## config.mk

```make
export PLATFORM = asap7
export DESIGN_NAME = ex_stage_mul
export DESIGN_NICKNAME = d
export VERILOG_FILES = /design/src/rtl/ex_stage_mul.sv
export SDC_FILE = /design/constraint.sdc
export NUM_CORES = 1
export LEC_CHECK = 0
export BUFFER_PORTS_ARGS = -buffer_cell BUFx2_ASAP7_75t_R
export CORE_MARGIN = 1.5
export CORE_UTILIZATION = 37
export CORNER = WC
export DETAILED_ROUTE_END_ITERATION = 7
export HOLD_SLACK_MARGIN = 2.0
export PLACE_DENSITY = 0.67
export SYNTH_ARGS = -nofsm -noshare
export SYNTH_HDL_FRONTEND = slang
export SYNTH_SLANG_ARGS = --single-unit
export TNS_END_PERCENT = 10
```

## constraint.sdc

```tcl
# times in ps, capacitances in fF
create_clock -name clk_i -period 950 [get_ports clk_i]
set_input_delay 47.5 -clock clk_i [delete_from_list [all_inputs] [get_ports clk_i]]
set_output_delay 47.5 -clock clk_i [all_outputs]
set_load 2 [all_outputs]
```

## src/rtl/ex_stage_mul.sv

```systemverilog
// Execute stage + EX/MEM register: forwarding muxes, single-cycle ALU, optional iterative multiplier (define MUL_EN).
// Latency: ALU ops 1 cycle; mul (MUL_EN) writes EX/MEM N+1 cycles after issue, N = 32/MUL_BITS_PER_CYCLE.
// Backpressure: stall_o holds PC, IF/ID and ID/EX while a multiply is in flight; flush_i kills EX and aborts it.
module ex_stage_mul #(
    parameter int MUL_BITS_PER_CYCLE = 1
) (
    input  logic        clk_i,
    input  logic        rst_i,
    input  logic        flush_i,
    input  logic [31:0] RSdata_i,
    input  logic [31:0] RTdata_i,
    input  logic [4:0]  RSaddr_i,
    input  logic [4:0]  RTaddr_i,
    input  logic [4:0]  RDaddr_i,
    input  logic [31:0] immed_i,
    input  logic        ALUSrc_i,
    input  logic        MemToReg_i,
    input  logic        RegWrite_i,
    input  logic        MemWrite_i,
    input  logic        MemRead_i,
    input  logic [1:0]  ALUOp_i,
    input  logic [4:0]  MEMWB_RDaddr_i,
    input  logic        MEMWB_RegWrite_i,
    input  logic [31:0] MEMWB_data_i,
    output logic        stall_o,
    output logic [31:0] ALUResult_o,
    output logic [31:0] RTdata_o,
    output logic [4:0]  RDaddr_o,
    output logic        MemToReg_o,
    output logic        RegWrite_o,
    output logic        MemWrite_o,
    output logic        MemRead_o
);

    localparam logic [5:0] F_ADD = 6'h20;
    localparam logic [5:0] F_SUB = 6'h22;
    localparam logic [5:0] F_AND = 6'h24;
    localparam logic [5:0] F_OR  = 6'h25;
    localparam logic [5:0] F_SLT = 6'h2A;
    localparam logic [5:0] F_MUL = 6'h18;

    logic [31:0] fwd_a, fwd_b, op_b, alu_res;
    logic        mul_op;
    logic [5:0]  funct;

    logic [31:0] nx_res, nx_rt;
    logic [4:0]  nx_rd;
    logic        nx_m2r, nx_rw, nx_mw, nx_mr;

    assign funct = immed_i[5:0];

    // EX/MEM beats MEM/WB; register 0 is never forwarded
    always_comb begin
        fwd_a = RSdata_i;
        if (RegWrite_o && RDaddr_o != 5'd0 && RDaddr_o == RSaddr_i)
            fwd_a = ALUResult_o;
        else if (MEMWB_RegWrite_i && MEMWB_RDaddr_i != 5'd0 && MEMWB_RDaddr_i == RSaddr_i)
            fwd_a = MEMWB_data_i;
    end

    always_comb begin
        fwd_b = RTdata_i;
        if (RegWrite_o && RDaddr_o != 5'd0 && RDaddr_o == RTaddr_i)
            fwd_b = ALUResult_o;
        else if (MEMWB_RegWrite_i && MEMWB_RDaddr_i != 5'd0 && MEMWB_RDaddr_i == RTaddr_i)
            fwd_b = MEMWB_data_i;
    end

    assign op_b = ALUSrc_i ? immed_i : fwd_b;

    always_comb begin
        alu_res = 32'd0;
        mul_op  = 1'b0;
        case (ALUOp_i)
            2'b00: alu_res = fwd_a + op_b;
            2'b01: alu_res = fwd_a - op_b;
            2'b11: alu_res = fwd_a | op_b;
            default: begin
                case (funct)
                    F_ADD:   alu_res = fwd_a + op_b;
                    F_SUB:   alu_res = fwd_a - op_b;
                    F_AND:   alu_res = fwd_a & op_b;
                    F_OR:    alu_res = fwd_a | op_b;
                    F_SLT:   alu_res = {31'd0, $signed(fwd_a) < $signed(op_b)};
                    F_MUL:   mul_op  = 1'b1;
                    default: alu_res = 32'd0;
                endcase
            end
        endcase
    end

`ifdef MUL_EN
    localparam int N = 32 / MUL_BITS_PER_CYCLE;

    typedef enum logic [1:0] {IDLE, BUSY, DONE} state_t;
    state_t      state_q, state_d;
    logic [5:0]  cnt_q;
    logic [31:0] mcand_q, mplier_q, acc_q, rt_q, pp;
    logic [4:0]  rd_q;
    logic        m2r_q, rw_q, mw_q, mr_q;
    logic        mul_start;

    assign mul_start = (state_q == IDLE) && mul_op && !flush_i;

    always_ff @(posedge clk_i or negedge rst_i) begin
        if (!rst_i) state_q <= IDLE;
        else        state_q <= state_d;
    end

    always_comb begin
        state_d = state_q;
        if (flush_i) begin
            state_d = IDLE;
        end else begin
            case (state_q)
                IDLE:    if (mul_op) state_d = BUSY;
                BUSY:    if (cnt_q == 6'd1) state_d = DONE;
                default: state_d = IDLE;
            endcase
        end
    end

    always_comb begin
        stall_o = (state_q == BUSY) || mul_start;
    end

    // One shift-add step retires MUL_BITS_PER_CYCLE multiplier bits
    always_comb begin
        pp = 32'd0;
        for (int i = 0; i < MUL_BITS_PER_CYCLE; i++)
            if (mplier_q[i]) pp = pp + (mcand_q << i);
    end

    always_ff @(posedge clk_i or negedge rst_i) begin
        if (!rst_i) begin
            cnt_q    <= 6'd0;
            mcand_q  <= 32'd0;
            mplier_q <= 32'd0;
            acc_q    <= 32'd0;
            rt_q     <= 32'd0;
            rd_q     <= 5'd0;
            m2r_q    <= 1'b0;
            rw_q     <= 1'b0;
            mw_q     <= 1'b0;
            mr_q     <= 1'b0;
        end else if (mul_start) begin
            cnt_q    <= 6'(N);
            mcand_q  <= fwd_a;
            mplier_q <= op_b;
            acc_q    <= 32'd0;
            rt_q     <= fwd_b;
            rd_q     <= RDaddr_i;
            m2r_q    <= MemToReg_i;
            rw_q     <= RegWrite_i;
            mw_q     <= MemWrite_i;
            mr_q     <= MemRead_i;
        end else if (state_q == BUSY && !flush_i) begin
            acc_q    <= acc_q + pp;
            mcand_q  <= mcand_q << MUL_BITS_PER_CYCLE;
            mplier_q <= mplier_q >> MUL_BITS_PER_CYCLE;
            cnt_q    <= cnt_q - 6'd1;
        end
    end
`else
    assign stall_o = 1'b0;
`endif

    always_comb begin
        nx_res = 32'd0;
        nx_rt  = 32'd0;
        nx_rd  = 5'd0;
        nx_m2r = 1'b0;
        nx_rw  = 1'b0;
        nx_mw  = 1'b0;
        nx_mr  = 1'b0;
`ifdef MUL_EN
        if (!flush_i) begin
            if (state_q == IDLE && !mul_op) begin
                nx_res = alu_res;
                nx_rt  = fwd_b;
                nx_rd  = RDaddr_i;
                nx_m2r = MemToReg_i;
                nx_rw  = RegWrite_i;
                nx_mw  = MemWrite_i;
                nx_mr  = MemRead_i;
            end else if (state_q == DONE) begin
                nx_res = acc_q;
                nx_rt  = rt_q;
                nx_rd  = rd_q;
                nx_m2r = m2r_q;
                nx_rw  = rw_q;
                nx_mw  = mw_q;
                nx_mr  = mr_q;
            end
        end
`else
        // Without the multiplier, funct 0x18 is illegal and must not write back
        if (!flush_i) begin
            nx_res = alu_res;
            nx_rt  = fwd_b;
            nx_rd  = RDaddr_i;
            nx_m2r = MemToReg_i;
            nx_rw  = RegWrite_i & ~mul_op;
            nx_mw  = MemWrite_i;
            nx_mr  = MemRead_i;
        end
`endif
    end

    always_ff @(posedge clk_i or negedge rst_i) begin
        if (!rst_i) begin
            ALUResult_o <= 32'd0;
            RTdata_o    <= 32'd0;
            RDaddr_o    <= 5'd0;
            MemToReg_o  <= 1'b0;
            RegWrite_o  <= 1'b0;
            MemWrite_o  <= 1'b0;
            MemRead_o   <= 1'b0;
        end else begin
            ALUResult_o <= nx_res;
            RTdata_o    <= nx_rt;
            RDaddr_o    <= nx_rd;
            MemToReg_o  <= nx_m2r;
            RegWrite_o  <= nx_rw;
            MemWrite_o  <= nx_mw;
            MemRead_o   <= nx_mr;
        end
    end

endmodule

```

After elaboration in Yosys (flattened, before gate mapping)
Index checks and enable logic that the tools add are counted.
Widths: inputs -> output; s select.
{"block": "classes", "add_sub_neg": 2, "n_mul": 0, "div": 0, "order_cmp": 1, "eq_ne": 12, "shifts": 0, "muxes": 16, "bitwise_logic": 4, "reduce_logical": 10}
{"operator": "$mux 32", "n": 7}
{"operator": "$pmux 32 s5", "n": 1}
{"operator": "$pmux 32 s3", "n": 1}
{"operator": "$add 32x32->32", "n": 1}
{"operator": "$and 32x32->32", "n": 1}
{"operator": "$lt 32x32->1", "n": 1}
{"operator": "$or 32x32->32", "n": 1}
{"operator": "$sub 32x32->32", "n": 1}
{"operator": "$eq 6x6->1 const B", "n": 5}
{"operator": "$eq 5x5->1", "n": 4}
{"operator": "$reduce_bool 5->1", "n": 2}
{"operator": "$eq 6x5->1 const B", "n": 1}
{"operator": "$logic_and 1x1->1", "n": 6}
{"operator": "$mux 1", "n": 6}
{"operator": "$mux 5", "n": 1}
{"operator": "$reduce_or 3->1", "n": 1}
{"operator": "$eq 2x1->1 const B", "n": 1}
{"operator": "$eq 2x2->1 const B", "n": 1}
{"operator": "$logic_not 2->1", "n": 1}
{"operator": "$and 1x1->1", "n": 1}
{"operator": "$not 1->1", "n": 1}
{"block": "totals", "regBits": 73, "latch_bits": 0, "ram_bits": 0, "mem_bits_ro": 0, "in_bits": 159, "output_inout_bits": 74, "elab_cells": 52, "memories": 0}

Logic depth before layout (Yosys ltp)
Gate-level depths: netlist (run 1).
{"block": "logic_depth", "word_depth": 10, "mapped_depth": 21, "ltp_nobuf": 19}

Worst setup path after synthesis (run 1)
OpenSTA, ideal clock, no wires.
{"block": "synth_timing", "path_type": "reg2reg", "from": "register RDaddr_o[4]", "to": "register ALUResult_o[31]", "setup_ps": 11.9, "arrival_time_ps": 1013.2, "slack_ps": -75.2, "path_stages_with_launch": 20, "path_buffers": 1, "cell_sequence": "DFFASRHQNx1 XNOR2x2 OR5x1 BUFx2 OR3x1 OA31x2 OR3x1 AND2x2 OR3x1 OA211x2 OA211x2 OAI21x1 MAJx2 MAJx2 INVx1 FAx1 AO32x1 AO21x1 OA21x2 AO21x1"}
{"block": "synth_between", "elab_chain_len": 9}
{"item": "start: declaration", "line": "28", "source": "output logic [4:0] RDaddr_o,"}
{"item": "start signal: assignment", "line": "222", "source": "RDaddr_o <= nx_rd;"}
{"item": "$reduce_bool 5->1", "line": "55, 63"}
{"item": "$logic_and 1x1->1", "line": "55, 63"}
{"item": "$logic_and 1x1->1", "line": "63", "source": "if (RegWrite_o && RDaddr_o != 5'd0 && RDaddr_o == RTaddr_i)"}
{"item": "$mux 32", "line": "63"}
{"item": "$mux 32", "line": "69", "source": "assign op_b = ALUSrc_i ? immed_i : fwd_b;"}
{"item": "$sub 32x32->32, or another cell as far along", "line": "76, 81"}
{"item": "$pmux 32 s5", "line": "79", "source": "case (funct)"}
{"item": "$pmux 32 s3 *", "line": "74", "source": "case (ALUOp_i)"}
{"item": "$mux 32 *", "line": "198", "source": "if (!flush_i) begin"}
{"item": "net nx_res[31]", "line": "46", "source": "logic [31:0] nx_res, nx_rt;"}
{"item": "end signal: assignment", "line": "220", "source": "ALUResult_o <= nx_res;"}
{"item": "end: declaration", "line": "26", "source": "output logic [31:0] ALUResult_o,"}
Mark *: on every way through the listed nets, which the timed path passes. The rest lies on a longest branch.

Worst setup path after layout (run 1)
Same ends and word-level chain as after synthesis.

==> results of run 1 <==
[cell families after synthesis]
group / Yosys count / share of synthesized area, %
and+or+nand+nor: 557 / 26.73
AOI/OAI and AO/OA: 534 / 38.00
buffers and inverters: 261 / 8.623
xor gates and xnor gates: 102 / 8.488
DFF: 73 / 14.28
adders and majority gates: 55 / 3.837
other: 2 / 0.04515
[where the power goes]
| part | internal (mW) | leakage, nW | switching, mW |
|---|---|---|---|
| logic | 0.127 | 2450 | 0.125 |
| clock network | 0.0342 | 43.7 | 0.0308 |
| registers | 0.0577 | 155 | 0.00473 |
| total | 0.219 | 2650 | 0.160 |
[stage by stage]
stage               area, µm²  setup slack, ps  instances  hold WS [ps]  total power [mW]
global route            239.4           -109.7       2281         5.238            0.3922
detailed placement      235.3           -75.42       2253         76.89            0.3123
finish                  239.4           -76.74       2281         4.449            0.3816
floorplan               197.0           -65.65       1656         19.25            0.2447
global placement        235.3           -55.64       2253         76.29            0.3105
CTS                     239.3           -71.64       2281         2.119            0.3785
[worst paths after layout]
path | start | endpoint | cells after the start
min reg2reg | ALUResult_o[6] | RTdata_o[6] | 1
max reg2reg | RDaddr_o[4] | ALUResult_o[31] | 20
max | RDaddr_o[4] | ALUResult_o[31] | 20
min in group clk_i | flush_i | RTdata_o[2] | 3
max in group asynchronous | rst_i | ALUResult_o[7] | 2
min | rst_i | RTdata_o[23] | 1
[cells in the mapped netlist, drive strengths merged (8+ instances only)]
cell type | number | area (µm²)
AND2 | 106 | 9.331
AND3 | 121 | 10.61
AND4 | 21 | 2.158
AO21 | 87 | 7.640
AO22 | 10 | 1.312
AO221 | 33 | 4.811
AO31 | 53 | 12.36
AO32 | 8 | 0.9331
AOI21 | 16 | 1.866
AOI211 | 8 | 1.400
BUF | 129 | 10.92
DFFASRHQN | 73 | 27.67
INV | 132 | 5.788
MAJ | 52 | 6.823
NAND2 | 75 | 6.619
NAND3 | 11 | 2.027
NOR2 | 45 | 4.053
OA21 | 121 | 12.35
OA211 | 38 | 4.432
OA31 | 63 | 13.78
OAI21 | 72 | 8.398
OR2 | 30 | 2.624
OR3 | 111 | 9.710
OR4 | 20 | 2.041
XNOR2 | 75 | 12.12
XOR2 | 27 | 4.330
[routing by layer]
metal	up-vias	global-route usage, %	part of all wire, %
M1	6692	-	-
M2	10250	24.67	34
M3	1412	25.81	52
M4	165	3.380	12
M5	2	2.530	3.1
M6	2	0	0
M7	-	0.05828	0.044
[cell type report]
| cell class | count | area, µm² |
|---|---|---|
| clock inverters | 3 | 0.2770 |
| repair buffers | 571 | 45.88 |
| fillers | 2589 | 278.7 |
| flip-flops and latches | 73 | 27.67 |
| inverters | 132 | 5.817 |
| tie cells | 74 | 3.237 |
| clock buffers | 12 | 2.056 |
| multi-input cells | 1248 | 149.5 |
| well taps | 168 | 4.899 |
[flip-flops by register name, indices dropped and copies added (netlist names)]
signal / count
MemToReg_o: 1
RDaddr_o: 5
MemRead_o: 1
MemWrite_o: 1
RegWrite_o: 1
ALUResult_o: 32
RTdata_o: 32
[timing repair]
item,4_1_cts,5_1_grt
endpoints found under the hold margin,12,0
pin swaps,11,3
endpoints found under the setup margin,12,16
resized for setup,19,5
hold buffers,11,0
setup buffers,2,0
==> flow_metrics.env, run 1 <==
export IMPL_outcome="finished, violations left"
export IMPL_violations="negative setup slack"
export IMPL_syn_to_final_growth_pct=23.54
export IMPL_initial_utilization_pct=37.40
export IMPL_finalSetupTns_ps=-280.8
export IMPL_layout_commonest_cell="BUFx2"
export IMPL_grt_overflow=0
export IMPL_cp_cell_sequence="XNOR2x2, OR5x1, BUFx6f, BUFx6f, OA31x2, OA31x2, OR2x2, XNOR2x2, OR2x2, OR4x1, OR3x1, OAI21x1, MAJx2, MAJx2, INVx2, FAx1, AO32x1, AO21x1, OA21x2, AO21x1"
export IMPL_gp_congestion=0.6426
export IMPL_io_pins=233
export IMPL_grt_max_degree=48
export IMPL_syn_cell_area_um2=193.8
export IMPL_worst_slack_ps=-76.74
export IMPL_drc=0
export IMPL_wl_m2_um=2276
export IMPL_drt_total_wl_um=6776
export IMPL_synth_warnings=1
export IMPL_avgSynthCellArea_um2=0.1223
export IMPL_fin_util_pct=46.21
export IMPL_critPathCaptureType="flip-flop"
export IMPL_maxCapViolCount=0
export IMPL_die_h_um=25.88
export IMPL_clock_latency_ps=84
export IMPL_dr_pass1_iters=5
export IMPL_fin_nets=2271
export IMPL_timing_fmax_mhz=974.0
export IMPL_path_clk_slew_ps=25
export IMPL_worst_hold_path_type="in -> async"
export IMPL_slowest_delay_ps=112
export IMPL_mostFrequentLayoutCells="480 x BUFx2, 129 x INVx1, 121 x OA21x2"
export IMPL_grt_usage_pct=11.72
export IMPL_die_w_um=25.88
export IMPL_cts_tree="built"
export IMPL_dp_hpwl_um=5683
export IMPL_synthFlopType="DFFASRHQNx1"
export IMPL_m4_length_um=791
export IMPL_critical_path_startpoint_type="flip-flop"
export IMPL_detail_route_antenna_nets=0
export IMPL_hold_violations=0
export IMPL_rsz0062_at_grt="yes"
export IMPL_async_flop_share_pct=100.0
export IMPL_drt_wirelength_per_cell_um=2.971
export IMPL_numCtsBuffers=9
export IMPL_arrival_ps=1106
export IMPL_layout_drive_gt1_share_pct=55.89
export IMPL_slew_violations=0
export IMPL_p_leak_nw=2645
export IMPL_powerDensity_nw_per_um2=1594
export IMPL_path_class="reg -> reg"
export IMPL_drt_iter0_drc=376
export IMPL_viasPerCell=8.118
export IMPL_ys_seq_area_share_pct=14.28
export IMPL_wl_m3_um=3494
export IMPL_fin_skew_ps=5.805
export IMPL_clockBufferDepth=2
export IMPL_finalSetupViolCount=11
export IMPL_postSynthCellCount=1584
export IMPL_row_count=84
export IMPL_core_area_um2=518.1
export IMPL_max_vdd_ir_drop_mv=0.6751
export IMPL_slew_headroom_pct=15.73
export IMPL_grt_pass1_wl_um=9734
export IMPL_cts_sinks=73
export IMPL_worst_pin_slew_ps=269.7
export IMPL_cp_buffers_inverters=3
export IMPL_port_buffers=231
export IMPL_synth_cell_types=56
export IMPL_critPathSlowestCell="DFFASRHQNx1"
export IMPL_num_vias=18520
export IMPL_path_max_fanout=11
export IMPL_ff2ff_setup_slack_ps=-77
export IMPL_post_route_min_period_ps=1027
export IMPL_clockRootBuffer="BUFx8"
export IMPL_worstPathRequired_ps=1030
export IMPL_die_area_um2=670.0
export IMPL_grt_pass1_vias=16520
export IMPL_crit_family="simple AND/OR/NAND/NOR gates"
export IMPL_period_share_pct=108.1
export IMPL_ys_seq_elements=73
export IMPL_cts_max_level=3
export IMPL_diodes=0
No activity file was read; power rests on OpenSTA's default activity.
==> run 2: changes to the inputs <==
Settings changed: RECOVER_POWER set to 50.
==> flow_metrics.env, run 2 (same netlist as run 1, synthesis figures left out) <==
export IMPL_outcome="finished, violations left"
export IMPL_violations="max-slew violations, negative setup slack"
export IMPL_slew_headroom_pct=-2.181
export IMPL_worst_hold_path_type="in -> reg"
export IMPL_grt_overflow=0
export IMPL_die_w_um=25.88
export IMPL_route_top_layer_used="M7"
export IMPL_finalSetupTns_ps=-270.4
export IMPL_drt_total_wl_um=6765
export IMPL_diodes=0
export IMPL_grt_usage_pct=11.72
export IMPL_arrival_ps=1107
export IMPL_p_leak_nw=2645
export IMPL_clockBufferDepth=2
export IMPL_drc=0
export IMPL_dp_cells=2253
export IMPL_hold_violations=0
export IMPL_core_area_um2=518.1
export IMPL_clock_latency_ps=84
export IMPL_holdWs_ps=13.44
export IMPL_nFillCells=2589
export IMPL_layout_commonest_cell="BUFx2"
export IMPL_die_h_um=25.88
export IMPL_total_power_mw=0.3815
export IMPL_drt_iter0_drc=458
export IMPL_period_share_pct=108.1
export IMPL_worst_pin_slew_ps=327.0
export IMPL_initial_utilization_pct=37.40
export IMPL_cts_tree="built"
export IMPL_critical_path_startpoint_type="flip-flop"
export IMPL_io_pins=233
export IMPL_cts_sinks=73
export IMPL_detail_route_antenna_nets=0
export IMPL_layout_drive_gt1_share_pct=55.89
export IMPL_path_class="reg -> reg"
export IMPL_drt_wirelength_per_cell_um=2.966
export IMPL_row_count=84
export IMPL_max_vdd_ir_drop_mv=0.6760
export IMPL_port_buffers=231
export IMPL_finalSetupViolCount=11
export IMPL_mostFrequentLayoutCells="482 x BUFx2, 129 x INVx1, 121 x OA21x2"
export IMPL_maxCapViolCount=0
export IMPL_grt_max_degree=48
export IMPL_path_clk_slew_ps=26
export IMPL_clockRootBuffer="BUFx8"
export IMPL_fin_nets=2271
export IMPL_cts_max_level=3
export IMPL_worst_slack_ps=-76.86
export IMPL_grt_pass1_vias=16520
export IMPL_wl_m3_um=3489
export IMPL_slew_violations=44
export IMPL_m4_length_um=793
export IMPL_syn_to_final_growth_pct=23.52
export IMPL_wl_m2_um=2271
export IMPL_grt_pass1_wl_um=9734
export IMPL_viasPerCell=8.109
export IMPL_numCtsBuffers=9
export IMPL_worstPathRequired_ps=1030
export IMPL_timing_fmax_mhz=973.8
export IMPL_post_route_min_period_ps=1027
export IMPL_dpl_worst_slack_ps=-75.42
export IMPL_rsz0062_at_grt="yes"
export IMPL_dr_pass1_iters=4
export IMPL_powerDensity_nw_per_um2=1594
export IMPL_dp_hpwl_um=5683
export IMPL_fin_skew_ps=5.974
export IMPL_die_area_um2=670.0
export IMPL_gp_congestion=0.6426
export IMPL_ff2ff_setup_slack_ps=-77
export IMPL_num_vias=18500
export IMPL_critPathCaptureType="flip-flop"
export IMPL_path_max_fanout=11
export IMPL_final_cells=2281
export IMPL_reg_largest_list="ALUResult_o: 32 flops, RTdata_o: 32 flops, RDaddr_o: 5 flops"
==> run 2: repair_timing <==
action / 4_1_cts / 5_1_grt
resized for setup: 19 / 5
pin swaps: 11 / 3
setup buffers: 2 / 0
setup endpoints to repair: 12 / 16
hold buffers: 11 / 0
endpoints found under the hold margin: 12 / 0
==> run 2: power by group <==
| part | internal, mW | switching [mW] | leakage [nW] | total [mW] |
|---|---|---|---|---|
| Sequential | 0.0577 | 0.00472 | 155 | 0.0626 |
| Combinational | 0.127 | 0.125 | 2450 | 0.254 |
| Clock | 0.0342 | 0.0307 | 43.7 | 0.0650 |
| Total | 0.219 | 0.160 | 2640 | 0.381 |
==> run 2: layout make-up <==
type                            instances  area, µm²  area share, %
Sequential cell                        73      27.67          11.56
Timing Repair Buffer                  571      45.85          19.16
Multi-Input combinational cell       1248      149.5          62.48
Clock buffer                           12      2.056         0.8589
Inverter                              132      5.817          2.431
Clock inverter                          3     0.2770         0.1157
Tap cell                              168      4.899          2.047
Tie cell                               74      3.237          1.352
==> run 2: path summary, 6_finish.rpt <==
| check | from | endpoint | cells after the start |
|---|---|---|---|
| max | RDaddr_o[4] | ALUResult_o[31] | 20 |
| min | flush_i | RTdata_o[2] | 3 |
| max reg2reg | RDaddr_o[4] | ALUResult_o[31] | 20 |
| min reg2reg | ALUResult_o[26] | RTdata_o[26] | 1 |
| max in group asynchronous | rst_i | ALUResult_o[19] | 2 |
| min in group asynchronous | rst_i | ALUResult_o[25] | 1 |
==> run 2: worst max-delay path, stage by stage (launching register included) <==
cell	delay, ps
DFFASRHQNx1	112
XNOR2x2	66
OR5x1	81
BUFx6f	42
BUFx6f	37
OA31x2	36
OA31x2	47
OR2x2	44
XNOR2x2	43
OR2x2	41
OR4x1	68
OR3x1	49
OAI21x1	25
MAJx2	40
MAJx2	36
INVx2	13
FAx1	74
AO32x1	60
AO21x1	32
OA21x2	36
AO21x1	34
==> run 2: per-layer routing <==
layer,vias to the layer above,GRT usage [%]
M1,6691,-
M2,10290,24.67
M3,1353,25.81
M4,155,3.380
M5,2,2.530
M6,2,0
M7,-,0.05828
==> run 2: per-stage QoR <==
step / utilization [%] / instance area (µm²)
global route: 46.20 / 239.3
detailed placement: 45.43 / 235.3
finish: 46.20 / 239.3
floorplan: - / 197.0
global placement: 45.43 / 235.3
CTS: 46.19 / 239.3
==> run 3: changes to the inputs <==
Settings changed: ABC_AREA set to 1, SETUP_SLACK_MARGIN set to 2.0.
Clock period 950 ps to 825 ps, I/O delays scaled along.
==> flow_metrics.env, run 3 <==
export IMPL_core_area_um2=485.4
export IMPL_port_buffers=231
export IMPL_ys_seq_area_share_pct=15.12
export IMPL_grt_max_degree=47
export IMPL_syn_cell_area_um2=183.0
export IMPL_fin_util_pct=49.06
export IMPL_synth_top_cells_by_count="275 x INVx1, 266 x AOI21x1, 218 x NOR2x1"
export IMPL_detail_route_antenna_nets=0
export IMPL_worst_pin_slew_ps=268.8
export IMPL_layout_commonest_cell="BUFx2"
export IMPL_cp_common_cell="AOI21x1"
export IMPL_wl_m3_um=2742
export IMPL_powerDensity_nw_per_um2=1958
export IMPL_grt_overflow=0
export IMPL_route_top_layer_used="M5"
export IMPL_synthFlopType="DFFASRHQNx1"
export IMPL_clockRootBuffer="BUFx8"
export IMPL_p_leak_nw=2673
export IMPL_outcome="finished, violations left"
export IMPL_avgSynthCellArea_um2=0.1078
export IMPL_critical_path_startpoint_type="flip-flop"
export IMPL_dr_pass1_iters=4
export IMPL_postSynthCellCount=1698
export IMPL_dp_cells=2502
export IMPL_row_count=81
export IMPL_clockBufferDepth=2
export IMPL_slew_headroom_pct=16.01
export IMPL_worstPathRequired_ps=866
export IMPL_critPathCaptureType="flip-flop"
export IMPL_hold_violations=0
export IMPL_yosys_top_cells_area="AOI21x1 17%, DFFASRHQNx1 15%, OAI21x1 11%, NOR2x1 10%, NAND2x1 9.1%"
export IMPL_slowest_delay_ps=107
export IMPL_period_share_pct=110.8
export IMPL_m4_length_um=837
export IMPL_grt_pass1_wl_um=8819
export IMPL_initial_utilization_pct=37.71
export IMPL_holdWs_ps=4.931
export IMPL_cts_max_level=3
export IMPL_diodes=0
export IMPL_numCtsBuffers=9
export IMPL_worst_hold_path_type="in -> reg"
export IMPL_worst_slack_ps=-89.01
export IMPL_arrival_ps=955
export IMPL_synth_top_area_share_pct=16.95
export IMPL_cts_tree="built"
export IMPL_dp_hpwl_um=5163
export IMPL_drt_wirelength_per_cell_um=2.338
export IMPL_cts_sinks=73
export IMPL_cp_cell_sequence="BUFx3, NAND3x1, OAI21x1, BUFx6f, NOR3x2, BUFx12f, AO21x1, OAI21x1, AOI21x1, XNOR2x2, AND2x2, NAND2x1, NOR2x1, NAND2x1, AOI21x1, NOR2x1, OR3x1, AND2x2, FAx1, AO32x1, AOI21x1, AOI21x1"
export IMPL_slew_violations=0
export IMPL_path_clk_slew_ps=26
export IMPL_die_area_um2=637.1
export IMPL_path_max_fanout=28
export IMPL_critPathSlowestCell="DFFASRHQNx1"
export IMPL_num_vias=17450
export IMPL_drc=0
export IMPL_grt_pass1_vias=16040
export IMPL_fin_skew_ps=6.171
export IMPL_yosysMostFrequentCell="INVx1"
export IMPL_violations="negative setup slack"
export IMPL_grt_usage_pct=10.95
export IMPL_timing_fmax_mhz=1094
export IMPL_wl_m2_um=2119
export IMPL_post_route_min_period_ps=914.0
export IMPL_finalSetupViolCount=20
export IMPL_die_w_um=25.24
export IMPL_ys_seq_elements=73
export IMPL_viasPerCell=6.885
export IMPL_reg_largest_list="ALUResult_o: 32 flops, RTdata_o: 32 flops, RDaddr_o: 5 flops"
export IMPL_mostFrequentLayoutCells="567 x BUFx2, 274 x INVx1, 266 x AOI21x1"
export IMPL_fin_nets=2529
export IMPL_syn_to_final_growth_pct=30.11
export IMPL_maxCapViolCount=0
export IMPL_gp_congestion=0.6321
export IMPL_synth_warnings=1
export IMPL_total_power_mw=0.4664
export IMPL_layout_drive_gt1_share_pct=39.80
export IMPL_max_vdd_ir_drop_mv=0.8511
export IMPL_async_flop_share_pct=100.0
export IMPL_path_class="reg -> reg"
export IMPL_clock_latency_ps=81
export IMPL_final_cells=2534
export IMPL_drt_total_wl_um=5924
export IMPL_io_pins=233
export IMPL_drt_iter0_drc=197
export IMPL_rsz0062_at_grt="yes"
export IMPL_ff2ff_setup_slack_ps=-89
export IMPL_synth_cell_types=43
export IMPL_synth_top_cell_by_area="AOI21x1"
export IMPL_nFillCells=2475
export IMPL_die_h_um=25.24
run 3: changes by cell type after synthesis, sizes merged, moves of 108 or more:
cell   change
AOI21    +250
NOR2     +183
INV      +158
NAND2    +131
AND3     -111
OR3      -108
run 3: cell families (layout without fill, tap and decap cells):
family / count (synthesis) / after routing / share of synthesized area, %
XOR/XNOR: 81 / 81 / 7.105
AND/OR/NAND/NOR: 582 / 582 / 29.97
adder cells (fa/ha/maj): 18 / 18 / 1.410
flip-flops: 73 / 73 / 15.12
buffers and inverters: 344 / 946 / 9.989
AO/OA/AOI/OAI: 598 / 598 / 36.35
other: 2 / 74 / 0.04779
run 3: final cells by class:
class	count	area [µm²]	area share, %
flip-flops and latches	73	27.67	11.62
clock buffers	14	2.435	1.022
well taps	162	4.724	1.984
multi-input cells	1279	137.6	57.77
clock inverters	2	0.1895	0.07959
tie cells	74	3.237	1.359
inverters	290	12.99	5.455
repair buffers	640	49.31	20.71
run 3: power breakdown:
group          switching [mW]  total (mW)  internal (mW)  leakage, nW
Sequential            0.00510      0.0713         0.0661          155
Clock                  0.0318      0.0778         0.0459         49.9
Combinational           0.181       0.317          0.134         2470
Total                   0.218       0.466          0.246         2670
run 3: worst paths after layout:
kind	from	endpoint	depth (start not counted)
max in group asynchronous	rst_i	ALUResult_o[4]	3
min in group asynchronous	rst_i	RTdata_o[26]	2
min reg2reg	ALUResult_o[12]	RTdata_o[12]	3
min	flush_i	ALUResult_o[3]	2
max reg2reg	RDaddr_o[4]	ALUResult_o[31]	22
max	RDaddr_o[4]	ALUResult_o[31]	22
run 3: per-stage QoR:
stage,cell area [µm²],worst slack (ps),TNS [ps]
5_1_grt,238.2,-125.4,-1306
3_5_place_dp,233.4,-80.86,-656.3
4_1_cts,237.6,-77.42,-534.7
3_3_place_gp,233.4,-65.35,-418.4
6_report,238.2,-89.01,-619.4
2_1_floorplan,186.2,-74.18,-163.1
run 3: layer usage:
| layer | GRT usage, % | vias up |
|---|---|---|
| M5 | 2.870 | 0 |
| M3 | 21.57 | 1277 |
| M7 | 0 | - |
| M1 | - | 6688 |
| M4 | 3.338 | 189 |
| M6 | 0 | 0 |
| M2 | 25.59 | 9292 |
run 3: worst max-delay path: cells and delay by family, from the launching register on:
| kind | cells | cell delay, ps |
|---|---|---|
| flip-flops | 1 | 107 |
| AO/OA/AOI/OAI | 8 | 226 |
| buffers and inverters | 3 | 122 |
| adder cells (fa/ha/maj) | 1 | 67 |
| XOR/XNOR | 1 | 60 |
| AND/OR/NAND/NOR | 9 | 278 |
run 3: timing repair:
| item | CTS | global route |
|---|---|---|
| hold buffers | 10 | 0 |
| endpoints found under the hold margin | 46 | 0 |
| pin swaps | 11 | 7 |
| setup endpoints to repair | 23 | 26 |
| setup buffers | 5 | 1 |
| resized for setup | 11 | 13 |
